==> config.mk <==
export PLATFORM = asap7
export DESIGN_NAME = serial_subtractor_flat
export DESIGN_NICKNAME = d
export VERILOG_FILES = /design/src/rtl/serial_subtractor_pkg.sv /design/src/rtl/serial_subtractor_if.sv /design/src/rtl/serial_subtractor_fs.sv /design/src/rtl/serial_subtractor.sv /design/src/flat_wrapper.sv
export SDC_FILE = /design/constraint.sdc
export NUM_CORES = 1
export LEC_CHECK = 0
export ABC_AREA = 1
export BUFFER_PORTS_ARGS = -buffer_cell BUFx2_ASAP7_75t_R
export CELL_PAD_IN_SITES_DETAIL_PLACEMENT = 0
export CELL_PAD_IN_SITES_GLOBAL_PLACEMENT = 2
export CORE_MARGIN = 0.75
export CORE_UTILIZATION = 32
export CORNER = BC
export CTS_BUF_LIST = BUFx16f_ASAP7_75t_R
export DETAILED_ROUTE_END_ITERATION = 16
export PLACE_DENSITY = 0.83
export RECOVER_POWER = 25
export SLEW_MARGIN = 20
export SYNTH_ARGS = -nofsm -noshare
export SYNTH_HDL_FRONTEND = slang
export SYNTH_HIERARCHICAL = 1
export SYNTH_MINIMUM_KEEP_SIZE = 0
export SYNTH_SLANG_ARGS = --single-unit
==> constraint.sdc <==
# times in ps, capacitances in fF
create_clock -name clk -period 135 [get_ports clk]
set_input_delay 27 -clock clk [delete_from_list [all_inputs] [get_ports clk]]
set_output_delay 27 -clock clk [all_outputs]
set_load 3 [all_outputs]
==> src/rtl/serial_subtractor_pkg.sv <==
// Shared definitions for the bit-serial subtractor: FSM state encoding and
// the default operand width.
package sub_pkg;

   typedef enum logic [1:0] {
      IDLE  = 2'd0,
      SHIFT = 2'd1,
      DONE  = 2'd2
   } sub_state_t;

   localparam int SUB_DEFAULT_N = 8;

endpackage

==> src/rtl/serial_subtractor_if.sv <==
// Operand/result handshake bundle for serial_subtractor.
// The ovf signal exists only when SUB_OVF_EN is defined.
interface serial_subtractor_if
   import sub_pkg::*;
#(
   parameter int N = SUB_DEFAULT_N
);
   logic         start_valid;
   logic         start_ready;
   logic [N-1:0] a;
   logic [N-1:0] b;
   logic [N-1:0] diff;
   logic         bout;
`ifdef SUB_OVF_EN
   logic         ovf;
`endif
   logic         done_valid;
   logic         done_ready;

`ifdef SUB_OVF_EN
   // Operand source / result sink side
   modport master (
      output start_valid, a, b, done_ready,
      input  start_ready, diff, bout, ovf, done_valid
   );
   // Subtractor side
   modport slave (
      input  start_valid, a, b, done_ready,
      output start_ready, diff, bout, ovf, done_valid
   );
`else
   // Operand source / result sink side
   modport master (
      output start_valid, a, b, done_ready,
      input  start_ready, diff, bout, done_valid
   );
   // Subtractor side
   modport slave (
      input  start_valid, a, b, done_ready,
      output start_ready, diff, bout, done_valid
   );
`endif

endinterface

==> src/rtl/serial_subtractor_fs.sv <==
// Single-bit full subtractor: d = x - y - borrow_in, bo = borrow out.
module fs (
   input  logic xi,
   input  logic yi,
   input  logic bi,
   output logic d,
   output logic bo
);

   assign d  = xi ^ yi ^ bi;
   assign bo = (~xi & yi) | (~(xi ^ yi) & bi);

endmodule

==> src/rtl/serial_subtractor.sv <==
// Bit-serial two's-complement subtractor, diff = a - b, LSB first through a
// single registered borrow. Operands and result move over valid/ready.
// Optional signed-overflow flag is built when SUB_OVF_EN is defined.
module serial_subtractor
   import sub_pkg::*;
#(
   parameter int N = SUB_DEFAULT_N
) (
   input logic               clk,
   input logic               rst,
   serial_subtractor_if.slave bus
);

   // Counter needs at least one bit even for N = 1
   localparam int CNT_W = (N > 1) ? $clog2(N) : 1;
   localparam logic [CNT_W-1:0] LAST = CNT_W'(N - 1);

   sub_state_t     state;
   sub_state_t     state_next;
   logic [CNT_W-1:0] cnt;
   logic           br;
   logic           br_next;
   logic           d;
   logic           last;
   logic [N-1:0]   a_sh;
   logic [N-1:0]   b_sh;
   logic [N-1:0]   diff_sh;
   logic [N-1:0]   diff_next;
   logic           start_ready;
   logic           done_valid;

   assign last = (cnt == LAST);

   fs u_fs (
      .xi (a_sh[0]),
      .yi (b_sh[0]),
      .bi (br),
      .d  (d),
      .bo (br_next)
   );

   // State register
   always_ff @(posedge clk) begin
      if (rst) state <= IDLE;
      else     state <= state_next;
   end

   // Next-state and handshake outputs
   always_comb begin
      state_next  = state;
      start_ready = 1'b0;
      done_valid  = 1'b0;
      case (state)
         IDLE: begin
            start_ready = 1'b1;
            if (bus.start_valid) state_next = SHIFT;
         end
         SHIFT: begin
            if (last) state_next = DONE;
         end
         DONE: begin
            done_valid = 1'b1;
            if (bus.done_ready) state_next = IDLE;
         end
         default: state_next = IDLE;
      endcase
   end

   // New result bit enters at the MSB, earlier bits move toward the LSB
   always_comb begin
      diff_next        = diff_sh >> 1;
      diff_next[N-1]   = d;
   end

   // Operand shift registers: loaded on acceptance, drained one bit per SHIFT cycle
   always_ff @(posedge clk) begin
      if (state == IDLE && bus.start_valid) begin
         a_sh <= bus.a;
         b_sh <= bus.b;
      end else if (state == SHIFT) begin
         a_sh <= a_sh >> 1;
         b_sh <= b_sh >> 1;
      end
   end

   // Counter, borrow and result registers; result survives IDLE until next op
   always_ff @(posedge clk) begin
      if (rst) begin
         cnt     <= '0;
         br      <= 1'b0;
         diff_sh <= '0;
      end else begin
         case (state)
            IDLE: begin
               if (bus.start_valid) begin
                  cnt <= '0;
                  br  <= 1'b0;
               end
            end
            SHIFT: begin
               diff_sh <= diff_next;
               br      <= br_next;
               if (!last) cnt <= cnt + 1'b1;
            end
            default: ;
         endcase
      end
   end

`ifdef SUB_OVF_EN
   logic ovf_q;

   // On the last SHIFT cycle a_sh[0]/b_sh[0] are the operand sign bits and d is the result sign
   always_ff @(posedge clk) begin
      if (rst)                      ovf_q <= 1'b0;
      else if (state == SHIFT && last) ovf_q <= (a_sh[0] != b_sh[0]) && (d != a_sh[0]);
   end

   assign bus.ovf = ovf_q;
`endif

   assign bus.start_ready = start_ready;
   assign bus.done_valid  = done_valid;
   assign bus.diff        = diff_sh;
   assign bus.bout        = br;

endmodule

==> src/flat_wrapper.sv <==
// flat-port wrapper written by rule: the top's interface ports become plain ports
module serial_subtractor_flat import sub_pkg::*;
#(
   parameter int N = SUB_DEFAULT_N
)
  (clk, rst, bus_start_valid, bus_a, bus_b, bus_done_ready, bus_start_ready, bus_diff, bus_bout, bus_done_valid);
  serial_subtractor_if #(.N(N)) bus_i ();
  input logic clk;
  input logic rst;
  input wire logic [$bits(bus_i.start_valid)-1:0] bus_start_valid;
  input wire logic [$bits(bus_i.a)-1:0] bus_a;
  input wire logic [$bits(bus_i.b)-1:0] bus_b;
  input wire logic [$bits(bus_i.done_ready)-1:0] bus_done_ready;
  output wire logic [$bits(bus_i.start_ready)-1:0] bus_start_ready;
  output wire logic [$bits(bus_i.diff)-1:0] bus_diff;
  output wire logic [$bits(bus_i.bout)-1:0] bus_bout;
  output wire logic [$bits(bus_i.done_valid)-1:0] bus_done_valid;
  assign bus_i.start_valid = bus_start_valid;
  assign bus_i.a = bus_a;
  assign bus_i.b = bus_b;
  assign bus_i.done_ready = bus_done_ready;
  assign bus_start_ready = bus_i.start_ready;
  assign bus_diff = bus_i.diff;
  assign bus_bout = bus_i.bout;
  assign bus_done_valid = bus_i.done_valid;
  serial_subtractor #(.N(N)) u_core (.clk(clk), .rst(rst), .bus(bus_i));
endmodule
======== After elaboration in Yosys (flattened, before gate mapping) ========
Cells that the tools add are included.
word-level totals
  input port bits ......................... 20
  ROM bits ................................ 0
  flip-flop bits (word level) ............. 30
  logic and storage cells ................. 43
  memory bits (writable) .................. 0
  latch bits .............................. 0
  memories ................................ 0
operators by class
  $add $sub $neg .......................... 1
  muxes and demuxes ....................... 15
  shift-type cells ........................ 0
  reduce and logical (&&, ||, !) cells .... 7
  divide/modulo/power cells ............... 0
  multiply operators ...................... 0
  equality and inequality tests ........... 7
  bitwise logic cells ..................... 7
  magnitude comparators ................... 0
operators by type and width
  kind                                                    number
  two-way mux 8 bit                                       4
  two-way mux 2 bit                                       3
  two-way mux 3 bit                                       2
  inequality test 2 bit (second input constant)           3
  one-hot mux 2 bit (3 select lines)                      1
  one-hot mux 3 bit (2 select lines)                      1
  AND reduction 3 bit                                     2
  nonzero test 2 bit                                      2
  adder 3 x 1 -> 3 bit (second input constant)            1
  equality test 3 bit (second input constant)             1
  two-way mux 1 bit                                       3
  bitwise AND 1 bit                                       2
  equality test 2 x 1 -> 1 bit (second input constant)    1
  equality test 2 bit (second input constant)             1
  zero test 2 bit                                         1
  inequality test 2 x 1 -> 1 bit (second input constant)  1
  NOT 1 bit                                               2
  one-hot mux 1 bit (2 select lines)                      1
  AND reduction 2 bit                                     1
  XOR 1 bit                                               2
  logical AND 1 bit                                       1
  OR 1 bit                                                1

======== Logic depth before layout (Yosys ltp) ========
Gate-level depths: netlist of the first run.
  word-level depth ........................ 5
  mapped depth ............................ 7
  depth with buffers taken out ............ 7

======== Hierarchy ========
Netlist of the first run, hierarchy kept.
by module, submodules not included
  module             times used  seq. area each (µm²)  area an instance (µm²)  cells each
  serial_subtractor  1           8.748                 20.062                  146
  fs                 1           0.000                 0.350                   3

======== Worst setup path before layout of the first run ========
No wires, ideal clock.
  path type ............................... flip-flop to flip-flop
  start ................................... register u_core.state[0]
  end ..................................... register u_core.diff_sh[1] (netlist: u_core/bus.diff[1])
  stages on the path, launching flop included .. 6
  required time ........................... 119.9 ps
  path buffers ............................ 1
  setup slack ............................. -13.3 ps
  data arrival time ....................... 133.2 ps
  setup time .............................. 15.1 ps
  cell sequence ........................... DFFHQNx1 INVx3 NAND2x2 BUFx6f OA21x2 OA21x2
on the way
  word-level cells in the longest chain between the ends .. 1
RTL lines
  element                       line                      RTL
  from (decl)                   serial_subtractor.sv:18   sub_state_t state;
  from (signal assigned)        serial_subtractor.sv:45   else state <= state_next;
  equality test 2 x 1 -> 1 bit  serial_subtractor.sv:93   case (state)
  to (signal assigned)          serial_subtractor.sv:101  diff_sh <= diff_next;
  to (decl)                     serial_subtractor.sv:27   logic [N-1:0] diff_sh;
No other way between the ends.
A chain may end at the register's enable or synchronous reset.

======== Worst setup path in the final report of the first run ========
  start ................................... register u_core.state[0]
  end ..................................... output port bus_done_valid
on the way
  word-level cells in the longest chain between the ends .. 2
RTL lines
  element              line                     RTL
  equality test 2 bit  serial_subtractor.sv:53  case (state)
  two-way mux 1 bit    serial_subtractor.sv:53
  to (decl)            flat_wrapper.sv:17       output wire logic [$bits(bus_i.done_valid)-1:0] bus_done_valid;
No other way between the ends.

==> impl_summary.md, run 1 <==
Synth
Counting flops and latches in the post-synthesis netlist gives 30. Ranked by total cell area, the synthesized netlist is headed by DFFHQNx1_ASAP7_75t_R (43%), AOI22x1_ASAP7_75t_R (10%), OAI21x1_ASAP7_75t_R (9.7%). After synthesis, flip-flops and latches occupy 42.9% of the total area. In the synthesized netlist, the number of instances is 149. By count the netlist is led by DFFHQNx1_ASAP7_75t_R (30), INVx1_ASAP7_75t_R (30), OAI21x1_ASAP7_75t_R (17), OA21x2_ASAP7_75t_R (16), AOI22x1_ASAP7_75t_R (14).

The netlist uses 24 different library cells. The number of nets handed over by synthesis was 170. The per-instance average area after synthesis is 0.137 sq um. The top flip-flop cell by instance count after synthesis is DFFHQNx1_ASAP7_75t_R. After synthesis, the share of flip-flops with an asynchronous set or reset is 0%. In this run the cell area of the synthesized design comes to 20.4 sq um. For this run, the number of Yosys warnings is 34. Summed over all instances, the cell type with the most area after synthesis is DFFHQNx1_ASAP7_75t_R. The top cell type by area accounts for 42.9% of the synthesized area.

Finish
From synthesis to final layout, the design area changed by 33.4%. The share of cells above drive strength 1 is 44.4%. After the last flow step, the layout net total stands at 219. Measured on the finished design, the core utilization comes to 43.8%. The non-filler instance count after layout is 256. The final instance area is 27.2 sq um. Fill cells in the final layout number 322. The number of inserted diodes is 0.

GRT
The M3 track demand over resource in global routing is 8.85%. The global routing stage identified its most utilized layer as M2. The via count of the first global-routing pass is 1,323. The first global-routing pass estimated 574 um of wire. After global routing the overflow that remains totals 0. The total global-route track usage is 5.09%. Global routing consumed, on the M4 layer, 2.30% of the routing resources.

The M2 usage is 11.4%. Entering global routing, the biggest net connects 13 pins.

CTS
The clock net in this run drives a total of 30 sinks. Clock-pin slew was measured on the worst setup and hold paths at 8 ps. The root cell of the clock tree is BUFx16f_ASAP7_75t_R. The TritonCTS clock tree is built. The maximum count of clock buffers along a single path is 2. The maximum level of the CTS H-tree is 2.

The later pin in the worst-skew pair is clocked with a latency of 31 ps. The number of clock buffers added by TritonCTS is 5.

Timing
Across the routed clock network, the largest skew measured is 1.83 ps. The worst path uses 110% of the clock period. At the pin with the least slew margin, the transition time is 62.2 ps. The number of hold-slack violations in the final timing report is 0. The number of max-slew violations in the final report was 0. Setup violations remaining at the end of the flow were counted as 30. After layout, the minimum clock period comes to 148 ps. The worst setup slack after layout is -13.1 ps. The worst-case headroom to the max-slew limit is 80.6%. Based on the critical path, the design can be clocked at up to 6.75 GHz.

Setup repair after global routing could not meet its margin everywhere.

Drt
Dividing the detail-routed via count by the number of cells gives 5.37. Summed over all layers, the routed wires come to 349 um. The overall via count from detail_route is 1,374. After detailed routing, the number of remaining DRC violations is 0. For this block, the initial DRC count from the detailed router was 29.

The count of nets left with antenna violations once routing finished came out at 0. The number of search-and-repair iterations in the first detailed-routing pass is 2. Dividing the detail-routed wire length by the instance count gives 1.36 um.

Pwr
VDD sags by at most 0.00845 V. Power spread over the standard cell area amounts to 41,600 nW/um^2. Summed over all cells, the static leakage comes to 16.5 nW.

Worst setup path
The critical path data arrival time is 121 ps. Setup slack on the worst reg-to-reg path comes out at -9 ps. STA classifies the critical path endpoint as a primary output. The maximum fanout count along the critical path is 3. STA classifies the critical path startpoint as a register. The critical path class is register to primary output. The required time of the critical path is 108 ps.

Die
The I/O pin count is 31. For this configuration, the core starts out at a cell density of 32.8%. In this run the horizontal extent of the chip is 9.49 um.

The full die area is 90.0 sq um. The core area is 62.2 sq um. The height of the die is 9.49 um. The floorplan has 29 rows.

Placed design
Input and output buffers added on the ports amount to 30. The area of placed instances is 24.7 sq um. The last weighted congestion value of the routability-driven placer is 0.493. In this run, placement finished with an instance count of 243. The HPWL after detailed placement is 263 um.

Status
The checks that failed: setup timing. The flow ran to the end, but the final reports show violations.

Worst hold path
The worst hold path belongs to the class primary input to register.

Job
The max-cap violation count is 0.
[sequential cells by signal, summed over array words and instances (netlist names)]
name,flops
u_core/a_sh,8
u_core/cnt,3
u_core/bus.bout,1
u_core/state,2
u_core/b_sh,8
u_core/bus.diff,8
[worst max-delay path, stage by stage, from the launching register on]
cell and delay [ps]:
DFFHQNx2_ASAP7_75t_R 46, INVx3_ASAP7_75t_R 8, BUFx3_ASAP7_75t_R 12, NOR2x1_ASAP7_75t_R 7, BUFx3_ASAP7_75t_R 16
[placed cells by master (no fill, tap or decap), types with 4 or more instances in the layout]
| cell type | n |
|---|---|
| INVx2_ASAP7_75t_R | 4 |
| BUFx16f_ASAP7_75t_R | 5 |
| INVx3_ASAP7_75t_R | 4 |
| BUFx2_ASAP7_75t_R | 28 |
| OAI21x1_ASAP7_75t_R | 17 |
| NAND2x1_ASAP7_75t_R | 7 |
| INVx1_ASAP7_75t_R | 29 |
| NOR2x1_ASAP7_75t_R | 4 |
| DFFHQNx1_ASAP7_75t_R | 29 |
| BUFx3_ASAP7_75t_R | 12 |
| BUFx6f_ASAP7_75t_R | 7 |
| AOI22x1_ASAP7_75t_R | 14 |
| OA21x2_ASAP7_75t_R | 16 |
[area by class of cell]
type / instances / area (sq um) / share of cell area [%]
timing repair inverter: 1 / 0.0875 / 0.321
inverter: 36 / 1.79 / 6.59
multi-input combinational: 77 / 9.05 / 33.3
timing repair buffer: 47 / 4.11 / 15.1
sequential: 30 / 8.76 / 32.2
clock inverter: 2 / 0.117 / 0.428
clock buffer: 5 / 1.60 / 5.89
tap: 58 / 1.69 / 6.21
[cells by family after synthesis]
kind of cell | synth area share [%]
AO/OA/AOI/OAI | 32.0
buffers and inverters | 13.6
flip-flops | 42.9
AND/OR/NAND/NOR | 10.5
adder cells (fa/ha/maj) | 1.00
[routing by layer]
metal	wire (um)	share of wire, %	vias up
M7	0	0	-
M6	0	0	0
M5	15	4.3	0
M4	23	6.6	21
M3	163	47	58
M2	147	42	722
M1	-	-	573
[worst paths after layout]
kind,to,start,cells past startpoint
worst max register to register,u_core/a_sh[2],u_core/state[0],7
worst min-delay path,u_core/cnt[2],rst,2
worst max-delay path,bus_done_valid,u_core/state[0],4
worst min register to register,u_core/a_sh[3],u_core/a_sh[3],1
[stage by stage]
stage	worst slack (ps)	setup TNS, ps	power (mW)	hold slack [ps]
finish	-13.1	-208	1.13	3.94
global placement	-7.10	-39.1	0.633	34.6
detailed placement	-9.75	-69.5	0.636	34.9
CTS	-13.1	-59.8	1.13	4.24
floorplan	-5.58	-93.7	0.587	21.7
global route	-16.8	-362	1.16	3.97
[timing repair]
action                     4_1_cts  5_1_grt
gates cloned                     1        1
pin swaps                        8        2
gates resized for setup          4        6
hold buffers                     0        0
setup endpoints to repair       12       31
setup buffers                    2        2
[power breakdown]
part	internal (mW)	switching [mW]
registers	0.395	0.0249
logic	0.103	0.118
clock network	0.341	0.149
(Power assumes the default switching activity.)
==> run 2: changes to the inputs <==
Settings changed: CAP_MARGIN set to 40, CTS_CLUSTER_DIAMETER set to 50, PLACE_DENSITY 0.83 to 0.78.
==> run 2 against run 1 <==
Compared with the run above:
- the flow still finishes with violations (setup timing)
- combinational power grew 4%
- total power grew 1.3%
- sequential cell count is the same
- largest power group unchanged
- register-to-register slack is essentially flat
==> impl_summary.md, run 2 (synthesized netlist as in run 1, its figures left out) <==
CTS
The clock-pin slew on the worst setup and hold paths is 7 ps (was 8 ps). The maximum count of clock buffers along a single path is 2 (unchanged). The TritonCTS clock tree is built (unchanged). The maximum level of the CTS H-tree was 2 (unchanged). The number of clock buffers inserted by TritonCTS was 5 (unchanged). The total number of clock tree sinks is 30 (unchanged). The root cell of the clock tree is BUFx16f_ASAP7_75t_R (unchanged). The clock network latency to the later pin of the worst-skew pair is 30 ps (was 31 ps).

Die
The die span in x is 9.49 um (unchanged). The core area is 62.2 sq um (unchanged). The row count is 29 (unchanged). The full die area is 90.0 sq um (unchanged).

The I/O pin count is 31 (unchanged). The initial cell density of the core is 32.8% (unchanged). The height of the die is 9.49 um (unchanged).

Timing
The clock skew after layout came to 1.43 ps (was 1.83 ps). The worst-case headroom to the max-slew limit is 80.6% (about the same). The share of the cycle needed by the critical path after routing is 111% (was 110%).

The final-report setup violation count is 21 (was 30). Setup repair after global routing missed its margin: true (unchanged). The number of max-slew violations in the final report was 0 (unchanged). The number of hold-slack violations in the final timing report came to 0 (unchanged). The final critical path time including I/O delays and setup came to 150 ps (was 148 ps).

The worst setup slack after layout is -15.3 ps (was -13.1 ps). The maximum clock rate is 6.65 GHz (was 6.75 GHz). The transition time at the pin with the least slew margin is 62.1 ps (was 62.2 ps).

Worst setup path
The critical path's largest stage delay is 48 ps (was 46 ps). Series of cell instances along the critical path: BUFx3 > AND2x4 > BUFx6f (was INVx3 > BUFx3 > NOR2x1 > BUFx3). The slack of the worst reg-to-reg path came to -9 ps (about the same). The kind of launch point of the worst setup path is a register (unchanged). The standard cell with the maximum stage delay on the critical path is DFFHQNx2_ASAP7_75t_R (unchanged). The critical path class is register to primary output (unchanged).

The critical path data arrival time is 123 ps (was 121 ps). The required time of the critical path is 108 ps (about the same). The worst setup path startpoint is u_core/state[0] (unchanged). The maximum fanout count along the critical path is 4 (was 3). The capturing element type of the critical path is a primary output (unchanged). The reg-to-reg startpoint is u_core/state[0] (unchanged).

Pwr
The worst IR drop on VDD was 0.00907 V (was 0.00845 V). The switching power share of the total was 26.0% (was 25.9%). The fraction of power consumed by sequential logic came to 36.6% (was 37.1%). The cell area power density is 41,000 nW/um^2 (was 41,600 nW/um^2). The leakage component of the power came to 17.2 nW (was 16.5 nW). The share of total power in combinational logic came to 20.1% (was 19.6%). The power share of the clock group came to 43.2% (was 43.3%). The net switching power of the design is 0.298 mW (was 0.293 mW).

The internal portion of total power is 0.848 mW (was 0.839 mW).

Placed design
The cell total after placement is 246 (was 243). The HPWL after detailed placement is 250 um (was 263 um). The last weighted congestion value of the routability-driven placer is 0.511 (was 0.493).

The count of buffers from port buffering is 30 (unchanged).

Drt
The number of search-and-repair iterations in the first detailed-routing pass is 3 (was 2). The top routing layer in use was M5 (unchanged). The routed length on M2 is 142 um (was 147 um).

The overall routed net length came to 347 um (was 349 um). The remaining design rule violation count is 0 (unchanged). The number of DRC markers after the initial detailed-route iteration is 24 (was 29). The routed length on M4 came to 28 um (was 23 um).

The amount of wire on M3 after detailed routing is 157 um (was 163 um). The post-detailed-route via-to-cell ratio is 5.22 (was 5.37). The detailed-route wire length per cell is 1.32 um (was 1.36 um). The number of antenna-violating nets in the routed design came to 0 (unchanged). The overall via count from detail_route was 1,374 (unchanged).

GRT
The via count of the first global-routing pass is 1,374 (was 1,323). The pin count of the biggest net entering global routing is 13 (unchanged). The aggregate global routing overflow came to 0 (unchanged). The global-route wire length before repair is 570 um (was 574 um). The total global-route track usage is 5.03% (was 5.09%).

Finish
The share of the core filled with cells in the final layout was 45.0% (was 43.8%). The share of cells above drive strength 1 was 45.4% (was 44.4%). The non-filler instance count after layout is 263 (was 256). The most common library cell in the layout ignoring fill and taps is INVx1_ASAP7_75t_R. The relative area change from synthesis to final layout is 36.9% (was 33.4%). The number of inserted diodes is 0 (unchanged). Commonest non-fill, non-tap cells in the layout: INVx1_ASAP7_75t_R (30), DFFHQNx1_ASAP7_75t_R (29), BUFx2_ASAP7_75t_R (27) (was INVx1_ASAP7_75t_R (29), DFFHQNx1_ASAP7_75t_R (29), BUFx2_ASAP7_75t_R (28)).

The net count reported at finish is 225 (was 219).

Job
The max-cap violation count came to 0 (unchanged).

Worst hold path
The startpoint of the tightest hold check path is bus_b[3] (was rst). The worst hold path class was primary input to register (unchanged).

Status
Outcome: complete, but fails checks (unchanged). Failing checks: setup timing (unchanged).
## run 2: power by group through the flow
stage	logic, mW	registers (mW)	clock network [mW]
5_1_grt	0.243	0.422	0.513
3_3_place_gp	0.207	0.427	0
6_report	0.231	0.420	0.496
3_5_place_dp	0.208	0.428	0
4_1_cts	0.220	0.420	0.501
2_1_floorplan	0.161	0.427	0
## run 2: final cells by class
cell class / instances / area, sq um
fill: 309 / 34.2
clock buffer: 5 / 1.60
inverter: 36 / 1.79
timing repair buffer: 53 / 4.83
multi-input combinational: 76 / 8.94
tap: 58 / 1.69
timing repair inverter: 2 / 0.175
sequential: 30 / 8.76
clock inverter: 3 / 0.160
## run 2: final timing paths
kind                          end  cells after the start
hold reg to reg    u_core/a_sh[4]                      1
hold / removal     u_core/b_sh[3]                      3
setup reg to reg    u_core/cnt[1]                      7
setup / recovery  bus_start_ready                      3
## run 2: per-stage QoR
step	worst slack (ps)	area, sq um	hold slack (ps)	setup TNS (ps)	total power, mW
2_1_floorplan	-5.58	20.4	21.7	-93.7	0.587
3_3_place_gp	-7.31	24.9	34.6	-42.6	0.635
3_5_place_dp	-9.54	24.9	34.9	-63.7	0.636
4_1_cts	-14.9	27.2	8.59	-73.4	1.14
5_1_grt	-17.7	27.9	8.95	-191	1.18
6_report	-15.3	27.9	9.05	-80.2	1.15
## run 2: repair_timing
| item | 4_1_cts | 5_1_grt |
|---|---|---|
| setup buffers | 3 | 3 |
| pin swaps | 10 | 4 |
| cloned | 1 | 2 |
| endpoints found under the setup margin | 13 | 30 |
| gates resized for setup | 6 | 8 |
| hold endpoints to repair | 0 | 0 |
| hold buffers | 0 | 0 |
## run 2: routing by layer
metal,vias up,GRT usage (%)
M7,-,0
M6,0,0
M5,0,2.69
M4,25,2.67
M3,57,8.74
M2,707,10.8
M1,585,-
## run 2: critical path: cells and delay by family, from the launching register on
family | cells | cell delay (ps)
flip-flops | 1 | 48
buffers and inverters | 2 | 31
AND/OR/NAND/NOR | 1 | 13
==> run 3: changes to the inputs <==
Settings changed: CORE_MARGIN 0.75 to 1.2.
==> run 3 against run 2 <==
Compared with the run above:
- the flow still finishes with violations (setup timing)
- die area rose by 20%
- utilization fell by 1.3 points
- sequential share of layout area rose by 0.94 points
- final cell count fell by 3.4%
- total power fell by 1.6%
- critical endpoint unchanged
- largest power group unchanged
==> impl_summary.md, run 3 (synthesized netlist as in run 1, its figures left out) <==
Die
The die span in x was 10.4 um (was 9.49 um). The I/O pin count was 31 (unchanged). The core area is 62.2 sq um (unchanged). The initial cell density of the core is 32.8% (unchanged). The full die area came to 108 sq um (was 90.0 sq um).

The row count is 29 (unchanged). The height of the die was 10.4 um (was 9.49 um).

Status
Failing checks: setup timing (unchanged). Outcome: complete, but fails checks (unchanged).

Worst setup path
The standard cell with the maximum stage delay on the critical path is DFFHQNx2_ASAP7_75t_R (unchanged). The number of gates on the worst path with buffers counted is 3 (unchanged). The critical path data arrival time is 121 ps (was 123 ps). The kind of cell adding the most delay to the critical path is flip-flops (unchanged). The kind of launch point of the worst setup path is a register (unchanged).

The maximum fanout count along the critical path is 3 (was 4). The worst setup path startpoint is u_core/state[0] (unchanged). The reg-to-reg startpoint is u_core/state[0] (unchanged).

The critical path's largest stage delay was 46 ps (was 48 ps). The buffers plus inverters on the worst setup path is 2 (unchanged). The path depth of the worst reg2reg path is 7 (unchanged). The capturing element type of the critical path is a primary output (unchanged). The required time of the critical path is 108 ps (about the same).

Series of cell instances along the critical path: BUFx3 > AND2x4 > BUFx6f (unchanged). The critical path class is register to primary output (unchanged).

Pwr
The switching power share of the total came to 25.9% (was 26.0%). The internal portion of total power is 0.836 mW (was 0.848 mW). The cell area power density is 41,600 nW/um^2 (was 41,000 nW/um^2). The net switching power of the design came to 0.292 mW (was 0.298 mW). The leakage component of the power is 16.4 nW (was 17.2 nW). The share of total power in combinational logic is 19.4% (was 20.1%). The worst IR drop on VDD came to 0.00892 V (was 0.00907 V). The fraction of power consumed by sequential logic was 37.2% (was 36.6%). The power share of the clock group is 43.4% (was 43.2%).

Finish
The relative area change from synthesis to final layout is 32.9% (was 36.9%). The number of filler cells placed in the layout came to 305 (was 309). Commonest non-fill, non-tap cells in the layout: INVx1_ASAP7_75t_R (29), DFFHQNx1_ASAP7_75t_R (29), BUFx2_ASAP7_75t_R (28) (was INVx1_ASAP7_75t_R (30), DFFHQNx1_ASAP7_75t_R (29), BUFx2_ASAP7_75t_R (27)).

The share of cells above drive strength 1 is 43.9% (was 45.4%). The multi-input gate area in the final layout is 9.00 sq um (was 8.94 sq um). The net count reported at finish came to 217 (was 225). The storage element area came to 8.76 sq um (unchanged).

The number of inserted diodes is 0 (unchanged).

Timing
The worst setup slack after layout is -12.5 ps (was -15.3 ps). The final critical path time including I/O delays and setup is 148 ps (was 150 ps). The worst hold-check slack is 4.06 ps (was 9.05 ps).

The worst-case headroom to the max-slew limit is 80.7% (was 80.6%). Setup repair after global routing missed its margin: true (unchanged). The transition time at the pin with the least slew margin is 61.7 ps (was 62.1 ps). The number of max-slew violations in the final report is 0 (unchanged). The final-report setup violation count is 22 (was 21). The number of hold-slack violations in the final timing report is 0 (unchanged). The clock skew after layout was 1.58 ps (was 1.43 ps).

The share of the cycle needed by the critical path after routing was 109% (was 111%). The maximum clock rate is 6.78 GHz (was 6.65 GHz).

Drt
The remaining design rule violation count came to 0 (unchanged). The post-detailed-route via-to-cell ratio is 5.23 (was 5.22). The number of DRC markers after the initial detailed-route iteration came to 32 (was 24). The detailed-route wire length per cell is 1.35 um (was 1.32 um). The overall via count from detail_route is 1,329 (was 1,374). The number of search-and-repair iterations in the first detailed-routing pass is 2 (was 3). The number of antenna-violating nets in the routed design was 0 (unchanged).

The overall routed net length came to 343 um (was 347 um).

Worst hold path
The hold-critical path depth is 2 (was 3). The worst hold path class is primary input to register (unchanged). The startpoint of the tightest hold check path is rst (was bus_b[3]).

GRT
The via count of the first global-routing pass is 1,369 (was 1,374). The pin count of the biggest net entering global routing is 15 (was 13). The global-route wire length before repair came to 589 um (was 570 um). The aggregate global routing overflow is 0 (unchanged).

The total global-route track usage is 4.26% (was 5.03%).

Job
The max-cap violation count is 0 (unchanged).

Placed design
The HPWL after detailed placement is 268 um (was 250 um). The worst setup slack before clock tree synthesis was -8.44 ps (was -9.54 ps). The last weighted congestion value of the routability-driven placer was 0.493 (was 0.511). The count of buffers from port buffering came to 30 (unchanged).

CTS
The maximum level of the CTS H-tree is 2 (unchanged). The clock network latency to the later pin of the worst-skew pair came to 31 ps (was 30 ps). The clock-pin slew on the worst setup and hold paths is 7 ps (about the same). The total number of clock tree sinks is 30 (unchanged). The root cell of the clock tree is BUFx16f_ASAP7_75t_R (unchanged). The TritonCTS clock tree was built (unchanged). The maximum count of clock buffers along a single path is 2 (unchanged). The number of clock buffers inserted by TritonCTS is 5 (unchanged).
-- run 3: changes by cell type in the layout (fill, tap and decap cells not counted), sizes merged --
cell | before | now
BUF | 58 | 50
INV | 41 | 40
-- run 3: through the flow --
| stage | cells | power [mW] | setup TNS, ps | util, % | area, sq um |
|---|---|---|---|---|---|
| final | 254 | 1.13 | -86.6 | 43.7 | 27.1 |
| after global routing | 254 | 1.16 | -188 | 43.7 | 27.1 |
| after CTS | 254 | 1.13 | -92.6 | 43.6 | 27.1 |
| after detailed placement | 241 | 0.631 | -87.7 | 39.2 | 24.4 |
| after global placement | 241 | 0.628 | -52.1 | 39.2 | 24.4 |
| after floorplan | 149 | 0.587 | -93.7 | - | 20.4 |
-- run 3: layer usage --
| metal | global-route usage (%) | wire (um) | up-vias | share of wire, % |
|---|---|---|---|---|
| M2 | 8.34 | 133 | 674 | 39 |
| M5 | 2.42 | 26 | 0 | 7.6 |
| M6 | 0 | 0 | 0 | 0 |
| M4 | 2.40 | 28 | 26 | 8.2 |
| M7 | 0 | 0 | - | 0 |
| M1 | - | - | 569 | - |
| M3 | 7.80 | 155 | 60 | 45 |
-- run 3: worst paths after layout --
path              slack, ps               to
hold / removal            4    u_core/cnt[2]
setup / recovery        -13  bus_start_ready
hold reg to reg          35   u_core/a_sh[4]
setup reg to reg         -8    u_core/cnt[1]
-- run 3: final cells by class --
type | count | area share, %
multi-input combinational | 76 | 33.2
clock buffer | 5 | 5.91
timing repair buffer | 45 | 14.6
clock inverter | 2 | 0.430
inverter | 36 | 6.72
sequential | 30 | 32.3
tap | 58 | 6.23
timing repair inverter | 2 | 0.645
-- run 3: what timing repair did --
item / CTS / global route
hold buffers: 0 / 0
gates cloned: 2 / 0
pin swaps: 6 / 5
setup buffers: 4 / 0
setup endpoints to repair: 26 / 30
gates resized for setup: 9 / 1
-- run 3: power by group through the flow --
stage / sequential [mW] / clock [mW] / combinational, mW
floorplan: 0.427 / 0 / 0.161
global route: 0.422 / 0.506 / 0.230
CTS: 0.420 / 0.494 / 0.220
detailed placement: 0.428 / 0 / 0.203
finish: 0.420 / 0.490 / 0.218
global placement: 0.427 / 0 / 0.201
